--- src/rtl/prach_avst_pattern_gen.sv ---
// PRACH Avalon-ST pattern generator.
// Emits cfg_len*NUM_CHN beats, one per clock. One antenna lane on one TDM
// channel carries a pattern: zeros, a single impulse, or test-vector replay.
// The pipeline has three stages:
//   gen  : beat counters and tv_addr (edge E_b for beat b)
//   p1   : slot decode while the test-vector memory returns data (E_b+1)
//   out  : registered Avalon-ST outputs (E_b+2)
// The test-vector memory is expected to be a synchronous-read RAM. It samples
// tv_addr on the edge before the output edge, so tv_rd_data is valid exactly
// when the p1 stage needs it.
module prach_avst_pattern_gen #(
    parameter int NUM_ANT  = 8,
    parameter int NUM_CHN  = 4,
    parameter int SAMPLE_W = 32,
    parameter int TV_DEPTH = 30720,
    localparam int ADDR_W  = (TV_DEPTH > 1) ? $clog2(TV_DEPTH) : 1,
    localparam int ANT_W   = $clog2(NUM_ANT) + 1,
    localparam int CHN_W   = $clog2(NUM_CHN) + 1
) (
    input  logic                         clk_jesd,
    input  logic                         rst_jesd_n,
    input  logic                         start,
    input  logic                         abort,
    input  logic [1:0]                   cfg_mode,
    input  logic [ANT_W-1:0]             cfg_ant,
    input  logic [CHN_W-1:0]             cfg_chn,
    input  logic [31:0]                  cfg_len,
    input  logic [31:0]                  cfg_sync_offset,
    input  logic [SAMPLE_W-1:0]          cfg_impulse,
    output logic [ADDR_W-1:0]            tv_addr,
    input  logic [SAMPLE_W-1:0]          tv_rd_data,
    output logic [NUM_ANT*SAMPLE_W-1:0]  avst_sink_data,
    output logic                         avst_sink_valid,
    output logic [7:0]                   avst_sink_channel,
    output logic                         sync_out,
    output logic                         busy,
    output logic                         done
);

    localparam int DW    = NUM_ANT * SAMPLE_W;
    // The beat counter holds cfg_len*NUM_CHN - 1 without wrapping.
    localparam int CNT_W = (32 + CHN_W > 34) ? 32 + CHN_W : 34;

    localparam logic [1:0] MODE_IMPULSE = 2'd2;
    localparam logic [1:0] MODE_TV      = 2'd3;

    typedef enum logic {S_IDLE, S_RUN} state_t;

    state_t                state_reg;
    logic                  busy_reg;
    logic                  done_reg;
    logic [1:0]            nop_pipe_reg;

    // Configuration latched at start.
    logic [1:0]            mode_reg;
    logic [ANT_W-1:0]      ant_reg;
    logic [CHN_W-1:0]      chn_reg;
    logic [31:0]           len_reg;
    logic [31:0]           sync_off_reg;
    logic [SAMPLE_W-1:0]   impulse_reg;

    // Generator stage.
    logic                  gen_valid_reg;
    logic [31:0]           gen_idx_reg;
    logic [CHN_W-1:0]      gen_chn_reg;
    logic [CNT_W-1:0]      gen_beat_reg;
    logic [ADDR_W-1:0]     tv_addr_reg;

    // Decode stage, aligned with tv_rd_data.
    logic                  p1_valid_reg;
    logic [CHN_W-1:0]      p1_chn_reg;
    logic                  p1_active_reg;
    logic                  p1_first_reg;
    logic                  p1_sync_reg;
    logic                  p1_last_reg;

    // Output stage.
    logic [DW-1:0]         data_reg;
    logic                  valid_reg;
    logic [7:0]            channel_reg;
    logic                  sync_reg;
    logic                  out_last_reg;

    logic                  run_active;
    logic                  abort_hit;
    logic                  start_go;
    logic                  start_nop;
    logic                  gen_last;
    logic [SAMPLE_W-1:0]   lane_val;
    logic [DW-1:0]         data_next;

    assign run_active = (state_reg == S_RUN);
    assign abort_hit  = run_active && abort;
    assign start_go   = (state_reg == S_IDLE) && start &&
                        (cfg_mode != 2'd0) && (cfg_len != 32'd0);
    assign start_nop  = (state_reg == S_IDLE) && start &&
                        ((cfg_mode == 2'd0) || (cfg_len == 32'd0));
    assign gen_last   = (gen_idx_reg == len_reg - 32'd1) &&
                        (gen_chn_reg == CHN_W'(NUM_CHN - 1));

    // Run control: IDLE/RUN sequencing, busy, and the done pulse (normal or no-op).
    always_ff @(posedge clk_jesd or negedge rst_jesd_n) begin
        if (!rst_jesd_n) begin
            state_reg    <= S_IDLE;
            busy_reg     <= 1'b0;
            done_reg     <= 1'b0;
            nop_pipe_reg <= 2'b00;
        end else begin
            nop_pipe_reg <= {nop_pipe_reg[0], start_nop};
            done_reg     <= nop_pipe_reg[1];
            case (state_reg)
                S_IDLE: begin
                    if (start_go) begin
                        state_reg <= S_RUN;
                        busy_reg  <= 1'b1;
                    end
                end
                S_RUN: begin
                    // The last beat is on the outputs, or an abort is requested.
                    if (abort || out_last_reg) begin
                        state_reg <= S_IDLE;
                        busy_reg  <= 1'b0;
                        done_reg  <= 1'b1;
                    end
                end
                default: state_reg <= S_IDLE;
            endcase
        end
    end

    // Generator: latch the configuration and step sample/channel/beat counters and tv_addr.
    always_ff @(posedge clk_jesd or negedge rst_jesd_n) begin
        if (!rst_jesd_n) begin
            mode_reg      <= 2'd0;
            ant_reg       <= '0;
            chn_reg       <= '0;
            len_reg       <= 32'd0;
            sync_off_reg  <= 32'd0;
            impulse_reg   <= '0;
            gen_valid_reg <= 1'b0;
            gen_idx_reg   <= 32'd0;
            gen_chn_reg   <= '0;
            gen_beat_reg  <= '0;
            tv_addr_reg   <= '0;
        end else if (start_go) begin
            mode_reg      <= cfg_mode;
            ant_reg       <= cfg_ant;
            chn_reg       <= cfg_chn;
            len_reg       <= cfg_len;
            sync_off_reg  <= cfg_sync_offset;
            impulse_reg   <= cfg_impulse;
            gen_valid_reg <= 1'b1;
            gen_idx_reg   <= 32'd0;
            gen_chn_reg   <= '0;
            gen_beat_reg  <= '0;
            tv_addr_reg   <= '0;
        end else if (abort_hit) begin
            gen_valid_reg <= 1'b0;
        end else if (gen_valid_reg) begin
            if (gen_last) begin
                gen_valid_reg <= 1'b0;
            end else begin
                gen_beat_reg <= gen_beat_reg + CNT_W'(1);
                if (gen_chn_reg == CHN_W'(NUM_CHN - 1)) begin
                    gen_chn_reg <= '0;
                    gen_idx_reg <= gen_idx_reg + 32'd1;
                    if (tv_addr_reg == ADDR_W'(TV_DEPTH - 1)) begin
                        tv_addr_reg <= '0;
                    end else begin
                        tv_addr_reg <= tv_addr_reg + ADDR_W'(1);
                    end
                end else begin
                    gen_chn_reg <= gen_chn_reg + CHN_W'(1);
                end
            end
        end
    end

    // Decode: find the active slot, first sample, sync beat and last beat while memory reads.
    always_ff @(posedge clk_jesd or negedge rst_jesd_n) begin
        if (!rst_jesd_n) begin
            p1_valid_reg  <= 1'b0;
            p1_chn_reg    <= '0;
            p1_active_reg <= 1'b0;
            p1_first_reg  <= 1'b0;
            p1_sync_reg   <= 1'b0;
            p1_last_reg   <= 1'b0;
        end else if (abort_hit) begin
            p1_valid_reg  <= 1'b0;
            p1_chn_reg    <= '0;
            p1_active_reg <= 1'b0;
            p1_first_reg  <= 1'b0;
            p1_sync_reg   <= 1'b0;
            p1_last_reg   <= 1'b0;
        end else begin
            p1_valid_reg  <= gen_valid_reg;
            p1_chn_reg    <= gen_chn_reg;
            // gen_chn never reaches NUM_CHN, so an out-of-range cfg_chn never matches.
            p1_active_reg <= gen_valid_reg && (gen_chn_reg == chn_reg);
            p1_first_reg  <= (gen_idx_reg == 32'd0);
            p1_sync_reg   <= gen_valid_reg && (gen_beat_reg == CNT_W'(sync_off_reg));
            p1_last_reg   <= gen_valid_reg && gen_last;
        end
    end

    // Pattern value for the active lane on this beat.
    always_comb begin
        lane_val = '0;
        if (p1_active_reg) begin
            case (mode_reg)
                MODE_IMPULSE: lane_val = p1_first_reg ? impulse_reg : '0;
                MODE_TV:      lane_val = tv_rd_data;
                default:      lane_val = '0;
            endcase
        end
    end

    // Lane 0 occupies the MSBs. An out-of-range cfg_ant matches no lane.
    generate
        for (genvar gi = 0; gi < NUM_ANT; gi++) begin : g_lane
            assign data_next[DW-1-SAMPLE_W*gi -: SAMPLE_W] =
                (ant_reg == ANT_W'(gi)) ? lane_val : '0;
        end
    endgenerate

    // Output register. Idle, abort and post-run beats are all-zero with valid low.
    always_ff @(posedge clk_jesd or negedge rst_jesd_n) begin
        if (!rst_jesd_n) begin
            data_reg     <= '0;
            valid_reg    <= 1'b0;
            channel_reg  <= 8'd0;
            sync_reg     <= 1'b0;
            out_last_reg <= 1'b0;
        end else if (abort_hit || !p1_valid_reg) begin
            data_reg     <= '0;
            valid_reg    <= 1'b0;
            channel_reg  <= 8'd0;
            sync_reg     <= 1'b0;
            out_last_reg <= 1'b0;
        end else begin
            data_reg     <= data_next;
            valid_reg    <= 1'b1;
            channel_reg  <= 8'(p1_chn_reg);
            sync_reg     <= p1_sync_reg;
            out_last_reg <= p1_last_reg;
        end
    end

    assign tv_addr           = tv_addr_reg;
    assign avst_sink_data    = data_reg;
    assign avst_sink_valid   = valid_reg;
    assign avst_sink_channel = channel_reg;
    assign sync_out          = sync_reg;
    assign busy              = busy_reg;
    assign done              = done_reg;

endmodule

--- config.mk ---
export PLATFORM = asap7
export DESIGN_NAME = prach_avst_pattern_gen
export DESIGN_NICKNAME = d
export VERILOG_FILES = /design/src/rtl/prach_avst_pattern_gen.sv
export SDC_FILE = /design/constraint.sdc
export NUM_CORES = 1
export LEC_CHECK = 0
export BUFFER_PORTS_ARGS = -buffer_cell BUFx2_ASAP7_75t_R
export CORE_MARGIN = 2
export CORE_UTILIZATION = 42
export CORNER = TC
export CTS_CLUSTER_DIAMETER = 40
export DETAILED_ROUTE_END_ITERATION = 6
export PLACE_DENSITY = 0.61
export SYNTH_ARGS = -nofsm -noshare
export SYNTH_HDL_FRONTEND = slang
export SYNTH_SLANG_ARGS = --single-unit
--- constraint.sdc ---
# times in ps, capacitances in fF
create_clock -name clk_jesd -period 960 [get_ports clk_jesd]
set_input_delay 144 -clock clk_jesd [delete_from_list [all_inputs] [get_ports clk_jesd]]
set_output_delay 144 -clock clk_jesd [all_outputs]
set_load 1 [all_outputs]
==> flow_summary.yaml, run 1 <==
detailed_routing:
  drt_iter0_markers: 618
  wirelength_um: 7600
  vias: 20500
  drt_first_pass_iters: 4
  route.antenna.remaining_nets: 0
  viasPerCell: 6.65
  drc: 0
  avgRoutedWirePerCell_um: 2.47
placement:
  place.gp.congestion: 0.563
  pre_cts_ws_ps: 301
  port_buffers: 418
  dp_hpwl_um: 5560
yosys:
  async_flop_share: 1.00
  yosysWarnings: 1
  seq_area_frac_synth: 0.569
  syn-cell-area_sq_um: 310
  synth.avg_cell_area_sq_um: 0.154
  ys.flop_type: "DFFASRHQNx1"
  synthCells: 2010
  synthDistinctLibCells: 41
  synth.ff_latch_count: 466
setup_path:
  path_delay_family: "simple AND/OR/NAND/NOR gates"
  reg2reg_from: "len_reg[8]$_DFFE_PN0P_"
  crit_fanout: 45
  arrival_ps: 759
  required_ps: 1052
  max_stage_delay_ps: 112
  crit_buf_inv: 2
  path_cells: "AND4x1 > AND4x2 > AND5x1 > XNOR2x1 > AND5x1 > AND4x1 > BUFx3 > OR2x2 > BUFx3 > OAI21x1 > OA211x2"
  crit_path_end_kind: "register"
  start_kind: "register"
  worstSetupPathType: "register to register"
  crit_start: "len_reg[8]$_DFFE_PN0P_"
  worst_path_max_delay_cell: "OR2x2"
cells_and_area:
  num-nets-final: 2945
  utilization: 0.508
  largest_reg_flops: 256
  num_antenna_cells: 0
  fill_cells: 3846
  layout_common_cells: "DFFASRHQNx1, TIEHIx1, BUFx2, NOR2x1, INVx1"
  multi_input_area_sq_um: 108
  seqCellArea_sq_um: 177
  drive_gt1_frac: 0.261
  synthToLayoutAreaGrowth_pct: 19.7
sta:
  maxSlewViolCount: 0
  hold_slack_ps: 43.1
  fin_ws_ps: 293
  fin_crit_sh: 0.695
  max_freq_ghz: 1.50
  finalSetupTns_ps: 0
  relSlewSlack: 0.232
  layout_min_cycle_time_ps: 667
  finClkSkew_ps: 13.6
  hold_viol_final: 0
  finalSetupViolCount: 0
  rsz0062_at_grt: "false"
  worst_pin_slew_ps: 246
grt:
  grt_pass1_wl_um: 11200
  grt_pass1_vias: 18600
  grt_max_degree: 132
  grt_usage: 0.0902
  grt_overflow: 0
floorplan:
  io_pins: 424
  die_x_um: 31.2
  dieArea_sq_um: 973
  design.core.area_sq_um: 732
  num_rows: 100
  start_util: 0.424
  die_y_um: 31.2
clocking:
  insertion_delay_ps: 104
  cts_tree: "built"
  cts_resized: 0
  holdBufCountCts: 0
  cts.path.max_buffers: 3
  postCtsSetupRepairBufs: 0
  clk_pin_slew_ps: 17
  numCtsBuffers: 27
  cts-root-buf: "BUFx8"
  h-tree-depth: 1
  cts.sinks: 466
power_and_ir_drop:
  leakage_nw: 240
  report.power.total_w: 0.00114
  power_density_nw_per_um2: 3080
  ir_worst_vdd_uv: 1970
min_path:
  min_path_type: "register to register"
  hp-start: "p1_sync_reg$_DFF_PN0_"
status:
  outcome: "complete, no violations"
run:
  maxCapViolCount: 0
==> synthesized netlist by cell type (2+ instances only) <==
| library cell | instances | area (sq um) |
|---|---|---|
| NOR3x1 | 2 | 0.321 |
| OAI21x1 | 66 | 7.70 |
| AO21x1 | 150 | 13.1 |
| AO221x1 | 3 | 0.437 |
| OR4x1 | 27 | 2.76 |
| AND2x2 | 35 | 3.06 |
| OA211x2 | 53 | 6.18 |
| BUFx12f | 3 | 0.787 |
| BUFx3 | 7 | 0.612 |
| OR3x1 | 55 | 4.81 |
| BUFx2 | 128 | 9.33 |
| AND3x1 | 28 | 2.45 |
| INVx1 | 319 | 14.0 |
| AO22x1 | 2 | 0.262 |
| NOR2x1 | 361 | 31.6 |
| AND5x2 | 2 | 0.583 |
| NAND3x1 | 8 | 1.28 |
| OR5x1 | 10 | 1.17 |
| XOR2x2 | 22 | 3.53 |
| XNOR2x2 | 60 | 9.62 |
| AOI211x1 | 2 | 0.350 |
| AND4x1 | 36 | 3.67 |
| BUFx4f | 2 | 0.233 |
| AND5x1 | 18 | 2.10 |
| BUFx6f | 4 | 0.583 |
| NAND2x1 | 46 | 4.02 |
| DFFASRHQNx1 | 466 | 177 |
| OR2x2 | 64 | 5.60 |
| OA22x2 | 2 | 0.292 |
| OA21x2 | 5 | 0.510 |
| AOI21x1 | 14 | 1.63 |
==> worst paths after layout <==
check | to | slack, ps | cells after the start
max in group asynchronous | avst_sink_data[124]$_DFF_PN0_ | 717 | 3
min in group asynchronous | len_reg[1]$_DFFE_PN0P_ | 44 | 1
worst max register to register | gen_idx_reg[8]$_DFFE_PN0P_ | 293 | 11
worst min-delay path | sync_out$_DFF_PN0_ | 43 | 1
worst max-delay path | gen_idx_reg[8]$_DFFE_PN0P_ | 293 | 11
worst min register to register | sync_out$_DFF_PN0_ | 43 | 1
==> per-layer routing <==
layer  up-vias  track usage  wire, um
M5           6       0.0238       346
M2       11600        0.212      2840
M6           0            0         4
M7           -            0         0
M1        7377            -         -
M3        1241        0.177      3550
M4         270       0.0313       859
==> power by group <==
group	leakage [nW]	internal, W	switching (W)
registers	69.0	0.000410	0.0000438
clock network	16.7	0.000219	0.000214
logic	154	0.000112	0.000146
==> metrics by stage <==
| stage | std cells | instance area (sq um) |
|---|---|---|
| 2_1_floorplan | 2479 | 331 |
| 3_3_place_gp | 3025 | 359 |
| 3_5_place_dp | 3025 | 359 |
| 4_1_cts | 3074 | 371 |
| 5_1_grt | 3075 | 372 |
| 6_report | 3075 | 372 |
==> layout make-up <==
cell class | count | area share
inverters | 319 | 0.0376
flip-flops and latches | 466 | 0.475
repair buffers | 440 | 0.0895
clock inverters | 14 | 0.00557
clock buffers | 35 | 0.0258
well taps | 251 | 0.0197
tie cells | 471 | 0.0554
multi-input cells | 1079 | 0.291
==> cell families (layout without fill, tap and decap cells) <==
family                    count (synthesis)  count (layout)  synth area share
AOI/OAI and AO/OA                       299             299            0.0992
xor gates and xnor gates                 83              83            0.0429
buffers and inverters                   463             808            0.0822
DFF                                     466             466             0.569
other                                     2             471          0.000282
and+or+nand+nor                         697             697             0.206
(Power assumes the default switching activity.)
==> inputs of run 2 (changes only) <==
Settings changed: ABC_AREA set to 1, PLACE_DENSITY 0.61 to 0.63.
Clock period 960 ps to 580 ps, I/O delays scaled along.
==> flow_summary.yaml, run 2 <==
status:
  outcome: "finished, violations left"
  failed_checks: "max-slew violations"
grt:
  grt_max_degree: 150
  grt_pass1_wl_um: 12400
  grt_pass1_vias: 20800
  grt_usage: 0.0909
  grt_overflow: 0
yosys:
  synthDistinctLibCells: 35
  ys.flop_type: "DFFASRHQNx1"
  yosysMostFrequentCell: "DFFASRHQNx1"
  synth_top_cell_area_share: 0.516
  synthCells: 2337
  yosysWarnings: 1
  async_flop_share: 1.00
  syn-cell-area_sq_um: 342
  synth_top_cell_by_area: "DFFASRHQNx1"
  seq_area_frac_synth: 0.516
  synth.avg_cell_area_sq_um: 0.146
  synth-xor-area-share: 0.0511
  synth_compound_area_frac: 0.0945
  synth_comb_area_leader: "simple AND/OR/NAND/NOR gates"
  synth.ff_latch_count: 466
  ys_top_cells_by_area: "DFFASRHQNx1, AND2x2, INVx1, NOR2x1, NAND2x1"
  synth_fa_ha_area_frac: 0
  ys_top_cells_by_count: "DFFASRHQNx1, INVx1, AND2x2"
  yosys.area_share.simple: 0.254
floorplan:
  die_y_um: 32.5
  dieArea_sq_um: 1060
  start_util: 0.424
  design.core.area_sq_um: 807
  io_pins: 424
  num_rows: 105
  die_x_um: 32.5
power_and_ir_drop:
  ir_worst_vdd_uv: 2560
  leakage_nw: 289
  power_density_nw_per_um2: 4920
sta:
  layout_min_cycle_time_ps: 523
  maxSlewViolCount: 71
  finalSetupTns_ps: 0
  worst_pin_slew_ps: 390
  finClkSkew_ps: 13.4
  max_freq_ghz: 1.91
  finalSetupViolCount: 0
  fin_ws_ps: 56.5
  relSlewSlack: -0.219
  fin_crit_sh: 0.903
  hold_viol_final: 0
  rsz0062_at_grt: "false"
min_path:
  min_path_type: "primary input to register"
cells_and_area:
  finalInstanceArea_sq_um: 407
  num-nets-final: 3323
  drive_gt1_frac: 0.298
  layout_common_cells: "DFFASRHQNx1, TIEHIx1, INVx1, BUFx2, AND2x2"
  num_antenna_cells: 0
  largest_reg_flops: 256
  synthToLayoutAreaGrowth_pct: 19.1
  fin_cells: 3465
detailed_routing:
  avgRoutedWirePerCell_um: 2.39
  drt_first_pass_iters: 4
  vias: 22500
  drc: 0
  route.antenna.remaining_nets: 0
  viasPerCell: 6.51
  wirelength_um: 8290
  drt_iter0_markers: 631
placement:
  dp.cells: 3405
  dp_hpwl_um: 6160
  pre_cts_ws_ps: 70.4
  place.gp.congestion: 0.583
  port_buffers: 418
  place_area_sq_um: 395
clocking:
  cts.path.max_buffers: 3
  h-tree-depth: 1
  cts.sinks: 466
  cts-root-buf: "BUFx8"
  postCtsSetupRepairBufs: 0
  cts_tree: "built"
  insertion_delay_ps: 103
  numCtsBuffers: 27
  clk_pin_slew_ps: 22
setup_path:
  crit_path_end_kind: "register"
  arrival_ps: 594
  start_kind: "register"
  crit_fanout: 35
  worstSetupPathType: "register to register"
  required_ps: 650
run:
  maxCapViolCount: 0
-- run 2: changes by cell type after synthesis, moves of 46 or more --
| cell | delta |
|---|---|
| OR2x2 | -64 |
| NOR2x1 | -152 |
| XOR2x2 | +57 |
| AOI21x1 | +46 |
| AND2x2 | +275 |
| NAND2x1 | +149 |
| OA211x2 | -52 |
| NAND3x1 | +49 |
| INVx1 | +119 |
| OR3x1 | -49 |
-- run 2: final timing paths --
| path | start | end | slack (ps) | cells after the start |
|---|---|---|---|---|
| worst max-delay path | len_reg[0]$_DFFE_PN0P_ | gen_beat_reg[24]$_DFFE_PN0P_ | 57 | 16 |
| max in group asynchronous | rst_jesd_n | avst_sink_data[200]$_DFF_PN0_ | 345 | 3 |
| min in group asynchronous | rst_jesd_n | avst_sink_data[120]$_DFF_PN0_ | 15 | 2 |
| worst min register to register | nop_pipe_reg[0]$_DFF_PN0_ | nop_pipe_reg[1]$_DFF_PN0_ | 43 | 1 |
| worst min-delay path | cfg_len[17] | len_reg[17]$_DFFE_PN0P_ | 4 | 2 |
| worst max register to register | len_reg[0]$_DFFE_PN0P_ | gen_beat_reg[24]$_DFFE_PN0P_ | 57 | 16 |
-- run 2: report_power, final --
part / switching (W) / leakage, nW / total [W] / internal [W]
clock network: 0.000358 / 16.9 / 0.000717 / 0.000359
logic: 0.000313 / 203 / 0.000524 / 0.000211
registers: 0.0000786 / 69.1 / 0.000762 / 0.000684
total: 0.000749 / 289 / 0.00200 / 0.00125
-- run 2: final cells by class --
cell class,instances,area [sq um]
fillers,4276,399
flip-flops and latches,466,177
multi-input cells,1323,137
repair buffers,455,34.8
tie cells,471,20.6
inverters,438,19.2
clock buffers,33,9.36
well taps,263,7.67
clock inverters,16,2.30
-- run 2: cells by family (layout without fill, tap and decap cells) --
kind of cell / count (synthesis) / count (layout)
AO/OA/AOI/OAI: 302 / 302
XOR/XNOR: 109 / 109
other: 2 / 471
buffers and inverters: 546 / 942
AND/OR/NAND/NOR: 912 / 912
flip-flops: 466 / 466
-- run 2: metal layers --
layer | global-route usage | up-vias | wire length [um] | part of all wire
M2 | 0.214 | 12600 | 3170 | 0.38
M3 | 0.178 | 1352 | 3870 | 0.47
M4 | 0.0318 | 261 | 915 | 0.11
M7 | 0 | - | 0 | 0
M6 | 0 | 0 | 0 | 0
M5 | 0.0216 | 2 | 331 | 0.040
M1 | - | 8284 | - | -
-- run 2: timing repair --
action,in CTS,in global routing
endpoints found under the hold margin,6,6
hold buffers,4,6
gates resized for setup,0,0
-- run 2: worst max-delay path, cell delays in order (launching register included) --
cell,delay [ps]
DFFASRHQNx1,81
NAND2x2,31
NOR2x1,26
NAND2x1,26
NOR2x1,27
NAND2x1,25
NOR2x1,26
XOR2x2,39
NOR2x1,11
NAND2x1,16
NOR2x1,18
NAND2x1,18
NOR2x1,21
AOI21x1,29
BUFx6f,39
NAND2x1,20
AOI21x1,15
-- run 2: per-stage QoR --
stage | utilization | power, W | hold WS [ps]
after floorplan | - | 0.00121 | 46.6
after global placement | 0.489 | 0.00129 | 48.0
after detailed placement | 0.489 | 0.00130 | 48.3
after CTS | 0.504 | 0.00201 | 0.124
after global routing | 0.505 | 0.00207 | 0.0402
final | 0.505 | 0.00200 | 4.34
==> inputs of run 3 (changes only) <==
Settings changed: CTS_CLUSTER_DIAMETER 40 to 20, REMOVE_ABC_BUFFERS set to 1.
==> flow_summary.yaml, run 3 (synthesis gave the netlist of run 2 again) <==
detailed_routing:
  avgRoutedWirePerCell_um: 2.36
  route.antenna.remaining_nets: 0
  drt_first_pass_iters: 5
  viasPerCell: 6.48
  vias: 22600
  drt_iter0_markers: 529
  drc: 0
  wirelength_um: 8240
setup_path:
  worstSetupPathType: "register to register"
  crit_path_end_kind: "register"
  crit_fanout: 21
  required_ps: 649
  arrival_ps: 594
  start_kind: "register"
power_and_ir_drop:
  internal_power_w: 0.00126
  swShare: 0.363
  seq_power_share: 0.383
  leakage_nw: 291
  clock_power_share: 0.349
  ir_worst_vdd_uv: 2720
  power_density_nw_per_um2: 4850
  pwr-share-comb: 0.267
  p_switching_w: 0.000720
cells_and_area:
  largest_reg_flops: 256
  num_antenna_cells: 0
  finalInstanceArea_sq_um: 409
  layout_common_cells: "DFFASRHQNx1, TIEHIx1, BUFx2, INVx1, AND2x2"
  utilization: 0.507
  drive_gt1_frac: 0.304
  fin_cells: 3492
  num-nets-final: 3353
  synthToLayoutAreaGrowth_pct: 19.5
sta:
  rsz0062_at_grt: "false"
  layout_min_cycle_time_ps: 525
  max_freq_ghz: 1.91
  worst_pin_slew_ps: 263
  relSlewSlack: 0.178
  fin_crit_sh: 0.905
  finalSetupViolCount: 0
  finClkSkew_ps: 10.5
  hold_viol_final: 0
  finalSetupTns_ps: 0
  maxSlewViolCount: 0
clocking:
  h-tree-depth: 1
  insertion_delay_ps: 101
  cts-root-buf: "BUFx8"
  cts_resized: 0
  cts.path.max_buffers: 3
  postCtsSetupRepairBufs: 0
  cts_tree: "built"
  holdBufCountCts: 31
  clk_pin_slew_ps: 20
  cts.sinks: 466
  numCtsBuffers: 26
placement:
  dp_hpwl_um: 6100
  place.gp.congestion: 0.572
  port_buffers: 418
  dp.cells: 3410
  place_area_sq_um: 395
run:
  maxCapViolCount: 0
min_path:
  min_path_type: "primary input to async pin"
floorplan:
  design.core.area_sq_um: 807
  num_rows: 105
  die_x_um: 32.5
  start_util: 0.424
  die_y_um: 32.5
  dieArea_sq_um: 1060
  io_pins: 424
grt:
  grt_pass1_vias: 20400
  grt_overflow: 0
  grt_pass1_wl_um: 12200
  grt_max_degree: 134
  grt_usage: 0.0903
status:
  outcome: "complete, no violations"
run 3: area by class of cell:
type	instances	area [sq um]
Clock buffer	39	10.0
Tie cell	471	20.6
Timing Repair Buffer	486	37.3
Multi-Input combinational cell	1323	137
Tap cell	263	7.67
Fill cell	4276	398
Inverter	438	19.2
Clock inverter	6	0.496
Sequential cell	466	177
run 3: metrics by stage:
| stage | total power [W] | hold slack, ps | setup slack, ps |
|---|---|---|---|
| 2_1_floorplan | 0.00121 | 46.6 | -2015 |
| 6_report | 0.00198 | 5.88 | 55.4 |
| 3_3_place_gp | 0.00129 | 48.8 | 72.6 |
| 4_1_cts | 0.00199 | 0.0114 | 59.3 |
| 3_5_place_dp | 0.00130 | 48.3 | 64.8 |
| 5_1_grt | 0.00205 | 0.200 | 34.3 |
run 3: final timing paths:
check	startpoint	to	slack [ps]	cells after the start
worst max-delay path	len_reg[0]$_DFFE_PN0P_	gen_beat_reg[13]$_DFFE_PN0P_	55	16
worst min-delay path	rst_jesd_n	tv_addr[0]$_DFFE_PN0P_	6	2
worst max register to register	len_reg[0]$_DFFE_PN0P_	gen_beat_reg[13]$_DFFE_PN0P_	55	16
worst min register to register	nop_pipe_reg[0]$_DFF_PN0_	nop_pipe_reg[1]$_DFF_PN0_	39	1
max in group asynchronous	rst_jesd_n	impulse_reg[15]$_DFFE_PN0P_	342	4
min in group clk_jesd	cfg_impulse[9]	impulse_reg[9]$_DFFE_PN0P_	7	2
run 3: critical path, cell delays in order (launching register included):
cell and delay (ps):
DFFASRHQNx1 80, NAND2x2 31, NOR2x1 25, NAND2x1 26
NOR2x1 28, NAND2x1 27, NOR2x1 26, XOR2x2 38
NOR2x1 11, NAND2x1 16, NOR2x1 19, NAND2x1 18
NOR2x1 20, AOI21x1 41, BUFx6f 42, NAND2x1 17
AOI21x1 14
run 3: layer usage:
| layer | wire length [um] | track usage | part of all wire |
|---|---|---|---|
| M7 | 0 | 0 | 0 |
| M6 | 0 | 0 | 0 |
| M5 | 255 | 0.0174 | 0.031 |
| M4 | 1010 | 0.0313 | 0.12 |
| M3 | 3840 | 0.176 | 0.47 |
| M2 | 3140 | 0.218 | 0.38 |
run 3: power groups by stage:
stage	logic [W]	clock network, W	registers (W)
floorplan	0.000445	0	0.000764
global placement	0.000520	0	0.000774
detailed placement	0.000524	0	0.000775
CTS	0.000530	0.000703	0.000761
global route	0.000558	0.000730	0.000764
finish	0.000529	0.000692	0.000760
